--- src/rtl/or_event_monitor.sv ---
// Activity monitor: registered OR-reduce of a line group, with a pulse stretcher,
// per-line sticky bits, a saturating rising-edge counter and a first-hit index.
module or_event_monitor #(
    parameter int unsigned WIDTH = 3,
    parameter int unsigned CNT_W = 8,
    parameter int unsigned HOLD  = 4,
    localparam int unsigned IDX_W = (WIDTH > 1) ? $clog2(WIDTH) : 1
) (
    input  logic             clk,
    input  logic             rst_n,
    input  logic [WIDTH-1:0] in_vec,
    input  logic             clr,
    output logic             any_o,
    output logic             any_hold_o,
    output logic [WIDTH-1:0] sticky_o,
    output logic [CNT_W-1:0] evt_cnt_o,
    output logic             first_vld_o,
    output logic [IDX_W-1:0] first_idx_o
);

    localparam int unsigned HCNT_W = (HOLD > 1) ? $clog2(HOLD) : 1;

    typedef enum logic [1:0] {
        StIdle,
        StActive,
        StHold
    } state_t;

    state_t              r_state;
    state_t              w_state_d;
    logic [HCNT_W-1:0]   r_hcnt;
    logic [HCNT_W-1:0]   w_hcnt_d;
    logic                r_hold;
    logic                w_hold_d;

    logic                r_any;
    logic [WIDTH-1:0]    r_sticky;
    logic [CNT_W-1:0]    r_cnt;
    logic                r_vld;
    logic [IDX_W-1:0]    r_idx;

    logic                w_or;
    logic                w_rise;
    logic [IDX_W-1:0]    w_low_idx;

    assign w_or   = |in_vec;
    assign w_rise = w_or & ~r_any;

    // Descending scan so the lowest set line wins.
    always_comb begin
        w_low_idx = '0;
        for (int i = int'(WIDTH) - 1; i >= 0; i--) begin
            if (in_vec[i]) begin
                w_low_idx = IDX_W'(i);
            end
        end
    end

    // Stretcher FSM state register.
    always_ff @(posedge clk or negedge rst_n) begin
        if (!rst_n) begin
            r_state <= StIdle;
            r_hcnt  <= '0;
            r_hold  <= 1'b0;
        end else begin
            r_state <= w_state_d;
            r_hcnt  <= w_hcnt_d;
            r_hold  <= w_hold_d;
        end
    end

    // Hold counter runs HOLD-1 down to 0, giving exactly HOLD extra cycles of any_hold_o.
    always_comb begin
        w_state_d = r_state;
        w_hcnt_d  = r_hcnt;
        w_hold_d  = r_hold;
        unique case (r_state)
            StIdle: begin
                if (w_or) begin
                    w_state_d = StActive;
                    w_hold_d  = 1'b1;
                end else begin
                    w_hold_d  = 1'b0;
                end
            end
            StActive: begin
                w_hold_d = 1'b1;
                if (!w_or) begin
                    if (HOLD == 0) begin
                        w_state_d = StIdle;
                        w_hold_d  = 1'b0;
                    end else begin
                        w_state_d = StHold;
                        w_hcnt_d  = HCNT_W'(HOLD - 1);
                    end
                end
            end
            StHold: begin
                w_hold_d = 1'b1;
                if (w_or) begin
                    w_state_d = StActive;
                    w_hcnt_d  = '0;
                end else if (r_hcnt == '0) begin
                    w_state_d = StIdle;
                    w_hold_d  = 1'b0;
                end else begin
                    w_hcnt_d  = r_hcnt - HCNT_W'(1);
                end
            end
            default: begin
                w_state_d = StIdle;
                w_hcnt_d  = '0;
                w_hold_d  = 1'b0;
            end
        endcase
    end

    always_ff @(posedge clk or negedge rst_n) begin
        if (!rst_n) begin
            r_any <= 1'b0;
        end else begin
            r_any <= w_or;
        end
    end

    // Clear restarts capture but still records whatever happens in the clear cycle.
    always_ff @(posedge clk or negedge rst_n) begin
        if (!rst_n) begin
            r_sticky <= '0;
            r_cnt    <= '0;
            r_vld    <= 1'b0;
            r_idx    <= '0;
        end else if (clr) begin
            r_sticky <= in_vec;
            r_cnt    <= w_rise ? CNT_W'(1) : '0;
            r_vld    <= w_rise;
            r_idx    <= w_rise ? w_low_idx : '0;
        end else begin
            r_sticky <= r_sticky | in_vec;
            if (w_rise && (r_cnt != '1)) begin
                r_cnt <= r_cnt + CNT_W'(1);
            end
            if (w_rise && !r_vld) begin
                r_vld <= 1'b1;
                r_idx <= w_low_idx;
            end
        end
    end

    assign any_o       = r_any;
    assign any_hold_o  = r_hold;
    assign sticky_o    = r_sticky;
    assign evt_cnt_o   = r_cnt;
    assign first_vld_o = r_vld;
    assign first_idx_o = r_idx;

endmodule

--- config.mk ---
export PLATFORM = ihp-sg13g2
export DESIGN_NAME = or_event_monitor
export DESIGN_NICKNAME = d
export VERILOG_FILES = /design/src/rtl/or_event_monitor.sv
export SDC_FILE = /design/constraint.sdc
export NUM_CORES = 1
export LEC_CHECK = 0
export ABC_AREA = 0
export BUFFER_PORTS_ARGS = -buffer_cell sg13g2_buf_2
export CORE_AREA = 30 30 93 96
export CTS_BUF_LIST = sg13g2_buf_8
export DETAILED_ROUTE_END_ITERATION = 16
export DIE_AREA = 0 0 123 126
export HOLD_SLACK_MARGIN = 0.05
export PLACE_DENSITY = 0.66
export SKIP_CTS_REPAIR_TIMING = 1
export SYNTH_ARGS = -nofsm -noshare
export SYNTH_HDL_FRONTEND = slang
export SYNTH_SLANG_ARGS = --single-unit
export TNS_END_PERCENT = 50
--- constraint.sdc ---
create_clock -name clk -period 2.3 [get_ports clk]
set_clock_uncertainty 0.1 [all_clocks]
set_input_delay 0.46 -clock clk [delete_from_list [all_inputs] [get_ports clk]]
set_output_delay 0.46 -clock clk [all_outputs]
set_load 0.02 [all_outputs]
==> results.md, run 1 <==
- Fraction of layout cells with a size suffix above 1: 26.3%
- IO Pins: 22
- Status: finished clean
- WL Metal4: 42 um
- Critical Path Max Stage Delay: 0.30 ns
- H-tree Lvls: 2
- Area share of and/or/nand/nor cells after synthesis: 26.8%
- Vias in the first global route: 672
- Rel. slew slack: 88.1%
- Largest net degree at the start of global routing: 9
- Leak pwr: 138 nW
- Iter 0 DRT Violations: 32
- Metal3 routed WL: 1170 um
- Top cells by area, synth: dfrbpq_1, a21oi_1, nor2_1, nor2b_1, mux2_1
- Largest family of logic cells by synthesized area: simple AND/OR/NAND/NOR gates
- Buffers & Inverters on Critical Path: 2
- Min cycle time layout: 1.33 ns
- Xor/xnor share of the synthesized area: 0%
- CTS tree: built
- Root Driver: buf_8
- Yosys warns: 1
- Dpl hpwl: 2450 um
- Max-fanout violation count: 0
- Total core area: 4010 um^2
- Die Y: 126 um
- CTS Buffer Depth: 2
- Hold/Removal Path Class: flip-flop to flip-flop
- Number of port buffers: 21
- Final Hold Viols: 0
- WS Path Type: primary input to flip-flop
- Final wirelength: 3090 um
- Sequential cell area fraction in the yosys report: 59.0%
- Drt wl/cell: 26.2 um
- Slew Viols, Final: 0
- Placed insts: 113
- Mux cell area share after synthesis: 3.28%
- #FFs+latches synth: 20
- Fill cells: 225
- Antenna cell count: 0
- Clk pin slew, worst setup/hold paths: 0.03 ns
- CP Launch Type: primary input
- Die Width: 123 um
- Routability congestion estimate: 0.510
- DRT antenna net count: 0
- GRT Util Overall: 2.88%
- Crit share post-route: 57.9%
- Worst-path fanout max: 7
- Setup ws final: 0.968 ns
- Crit. End Element: flip-flop
- Critical Path RT: 2.23 ns
- Worst-Margin Slew: 0.299 ns
- FMAX: 751 MHz
- Tap cells: 0
- Kind of cell adding the most delay to the critical path: simple AND/OR/NAND/NOR gates
- Initial antenna violation count: 0
- Place WS: 0.828 ns
- Post-synthesis compound-gate area fraction: 9.40%
- Grt ovf: 0
- Leading area contributor after synthesis: dfrbpq_1
- Slowest-stage cell, CP: nor4_1
- Critical Path AT: 1.26 ns
- Clock tree sinks: 20
- Non-Filler Instances: 118
- # setup viols final: 0
- Metal2 wire length: 1880 um
- Skew-Pair Late Insertion Delay: 0.14 ns
- FP Rows: 17
- Most instantiated cells after synthesis: dfrbpq_1, nor2_1, a21oi_1, nor2b_1, nand2_1
- Mapped Nets: 95
- RSZ-0062 raised after global routing: false
- Layout Nets: 126
- DR pass1 iterations: 4
- Area share of the largest cell type after synthesis: 59.0%
- Worst path cell trace: buf_2, nor3_2, buf_1, nor4_1, a21oi_1, nor2b_1
- Total power: 0.787 mW
- # Max-Cap Violations: 0
- Die area: 15500 um^2
- Post-Syn Area per Cell: 18.7 um^2
- Area grow syn2layout: 19.9%
- Vias: 715
- Total negative slack: 0 ns
- Pwr/cell area: 395 nW/um^2
- Peak VDD IR: 1.80 mV
- Yosys cell types: 23
- First-pass GRT wire length: 4640 um
- Post-Synthesis Cells: 89
- Synth Flop Type: dfrbpq_1
- Via/cell ratio: 6.06
- CTS buffer count: 5
- Cell area after synthesis: 1660 um^2
- Most frequent cell after synthesis: dfrbpq_1
- Remaining DRCs: 0
- Finished Core Util: 49.6%
- Starting density of the core: 41.4%
==> metal layers <==
layer / share of wire [%] / track usage [%] / up-vias
Metal5: 0 / 0 / -
Metal4: 1.4 / 0 / 0
Metal3: 38 / 4.03 / 11
Metal2: 61 / 8.01 / 312
Metal1: - / - / 392
==> final timing paths <==
kind	start	to	slack, ns	cells past startpoint
setup / recovery	in_vec[1]	evt_cnt_o[6]	0.97	6
hold / removal	first_idx_o[0]	first_idx_o[0]	0.20	2
setup reg to reg	evt_cnt_o[2]	evt_cnt_o[6]	1.11	4
hold reg to reg	first_idx_o[0]	first_idx_o[0]	0.20	2
max in group asynchronous	rst_n	r_hcnt[0]	1.37	2
min in group asynchronous	rst_n	first_idx_o[1]	0.45	1
==> area by class of cell <==
type                            instances  area [um^2]  share of cell area [%]
Clock buffer                            5          118                    5.93
Inverter                                3         18.1                   0.912
Multi-Input combinational cell         65          655                    32.9
Sequential cell                        20          980                    49.2
Timing Repair Buffer                   25          220                    11.0
==> per-stage QoR <==
step                cell area, um^2  hold WS (ns)
floorplan                      1660         0.181
global placement               1870         0.191
detailed placement             1870         0.197
CTS                            1990         0.205
global route                   1990         0.229
finish                         1990         0.204
==> power breakdown <==
part	switching, mW	internal [mW]	total, mW
Combinational	0.0260	0.0186	0.0447
Sequential	0.0100	0.486	0.496
Clock	0.0867	0.160	0.247
==> layout by cell type, fill, tap and decap left out <==
master	Yosys	routed
nor3_2	3	3
o21ai_1	5	5
nand4_1	2	2
inv_1	2	2
nor2b_1	7	7
nor2_2	1	1
inv_2	1	1
and2_1	1	1
nand3_1	3	3
buf_8	0	5
a21o_1	3	3
nand2_1	6	6
buf_1	1	4
buf_2	0	21
and3_1	1	1
nor3_1	3	3
nor4_1	2	2
nand3b_1	2	2
or2_1	2	2
mux2_1	3	3
a21oi_1	8	8
dfrbpq_1	20	20
and4_1	2	2
nor2_1	10	10
or3_1	1	1
==> state kept, by name, summed over array words and instances, names as in the netlist <==
signal / flops
r_hcnt: 2
any_hold_o: 1
any_o: 1
first_idx_o: 2
r_state: 2
sticky_o: 3
evt_cnt_o: 8
first_vld_o: 1
==> worst min-delay path, delay by kind of cell, from the launching register on <==
kind | cells | cell delay [ns]
AOI/OAI and AO/OA | 1 | 0.05
DFF | 1 | 0.17
and+or+nand+nor | 1 | 0.04
==> logic make-up after synthesis <==
kind of cell	Yosys count
and+or+nand+nor	46
DFF	20
AOI/OAI and AO/OA	16
buffers and inverters	4
muxes	3
No activity file was read; power rests on OpenSTA's default activity.
==> inputs of run 2 (changes only) <==
- clock period: 2.3 -> 1.26 ns (I/O delays scaled with it)
==> run 2 against run 1 <==
Net effect: via count fell by 2.5%; core utilization up 0.23 points; sequential power up 82%; power rose by 82%; critical path depth is 2 lower; final cell count increased by 0.85%; non-clock buffer count increased by 1; highest routed layer unchanged; register-to-register slack lost 0.96 ns; setup slack worse by 0.81 ns; design area increased by 0.46%; combinational power up 89%.
==> results.md, run 2 (same netlist as run 1, synthesis figures left out) <==
- Final Hold Viols: 0
- Largest net degree at the start of global routing: 9
- Min cycle time layout: 1.11 ns
- Fraction of layout cells with a size suffix above 1: 26.9%
- Area grow syn2layout: 20.4%
- Tap cells: 0
- Layout Nets: 127
- FMAX: 904 MHz
- Commonest non-fill, non-tap cell in the layout: buf_2
- Slew Viols, Final: 0
- FP Rows: 17
- First-pass GRT wire length: 4640 um
- Number of port buffers: 21
- Worst R2R Setup Slack: 0.15 ns
- # Max-Cap Violations: 0
- Place WS: 0.108 ns
- WS Path Type: flip-flop to flip-flop
- Hold WS: 0.195 ns
- Root Driver: buf_8
- Antenna cell count: 0
- Fin area: 2000 um^2
- Worst-Margin Slew: 0.259 ns
- Total negative slack: 0 ns
- Max-fanout violation count: 0
- Clk pin slew, worst setup/hold paths: 0.02 ns
- Finished Core Util: 49.9%
- Initial antenna violation count: 0
- Clock tree sinks: 20
- Routability congestion estimate: 0.513
- Die Y: 126 um
- DR pass1 iterations: 4
- CTS buffer count: 5
- Final wirelength: 3020 um
- Die area: 15500 um^2
- Hold/Removal Path Class: primary input to flip-flop
- Max reg flops: 8
- Placed inst area: 1880 um^2
- Setup ws final: 0.153 ns
- Pwr/cell area: 717 nW/um^2
- IO Pins: 22
- Starting density of the core: 41.4%
- FF-to-FF End: evt_cnt_o[6]
- Remaining DRCs: 0
- Crit path from: evt_cnt_o[1]
- Dpl hpwl: 2450 um
- Reg2reg path depth: 4
- Grt ovf: 0
- Critical Path AT: 1.03 ns
- Critical Path RT: 1.19 ns
- Most frequent cells in the layout: buf_2, dfrbpq_1, nor2_1
- # setup viols final: 0
- Die Width: 123 um
- Drt wl/cell: 25.4 um
- CTS tree: built
- H-tree Lvls: 2
- Iter 0 DRT Violations: 56
- Crit. End Element: flip-flop
- Worst r2r src: evt_cnt_o[1]
- DRT antenna net count: 0
- Status: finished clean
- Via/cell ratio: 5.86
- Worst-path fanout max: 5
- Crit share post-route: 87.8%
- Critical path destination: evt_cnt_o[6]
- CTS Buffer Depth: 2
- Vias: 697
- Skew-Pair Late Insertion Delay: 0.14 ns
- Total core area: 4010 um^2
- RSZ-0062 raised after global routing: false
- GRT Util Overall: 2.78%
- Peak VDD IR: 3.64 mV
- Vias in the first global route: 714
- Rel. slew slack: 89.7%
- CP Launch Type: flip-flop
- Leak pwr: 134 nW
## run 2: how the worst min path moves through the flow
stage / from / depth (start not counted) / slack (ns) / end
2_1_floorplan: r_hcnt[0] / 2 / 0.18 / r_hcnt[1]
4_1_cts: in_vec[0] / 2 / 0.19 / sticky_o[0]
6_report: in_vec[0] / 2 / 0.20 / sticky_o[0]
5_1_grt: in_vec[1] / 2 / 0.20 / sticky_o[1]
3_5_place_dp: first_idx_o[1] / 2 / 0.19 / first_idx_o[1]
3_3_place_gp: first_idx_o[1] / 2 / 0.19 / first_idx_o[1]
## run 2: per-stage QoR
step                std cells  power (mW)
floorplan                  89       0.952
global placement          114       0.994
detailed placement        114       0.996
CTS                       119        1.45
global route              119        1.48
finish                    119        1.43
## run 2: final cells by class
type / instances / area, um^2
Fill cell: 244 / 2010
Sequential cell: 20 / 980
Multi-Input combinational cell: 65 / 655
Timing Repair Buffer: 26 / 229
Clock buffer: 5 / 118
Inverter: 3 / 18.1
## run 2: where the power goes
| part | internal, mW | total (mW) | switching [mW] |
|---|---|---|---|
| Sequential | 0.887 | 0.903 | 0.0161 |
| Combinational | 0.0351 | 0.0844 | 0.0492 |
| Clock | 0.292 | 0.446 | 0.154 |
## run 2: routing by layer
layer | vias up | track usage [%] | wire length (um)
Metal5 | - | 0 | 0
Metal2 | 299 | 7.38 | 1790
Metal3 | 8 | 4.14 | 1210
Metal4 | 0 | 0 | 22
Metal1 | 390 | - | -
## run 2: worst max-delay path, cell delays in order, from the launching register on
cell and delay [ns]:
dfrbpq_1 0.22, nand4_1 0.20, nor4_1 0.28, a21oi_1 0.11, nor2b_1 0.09
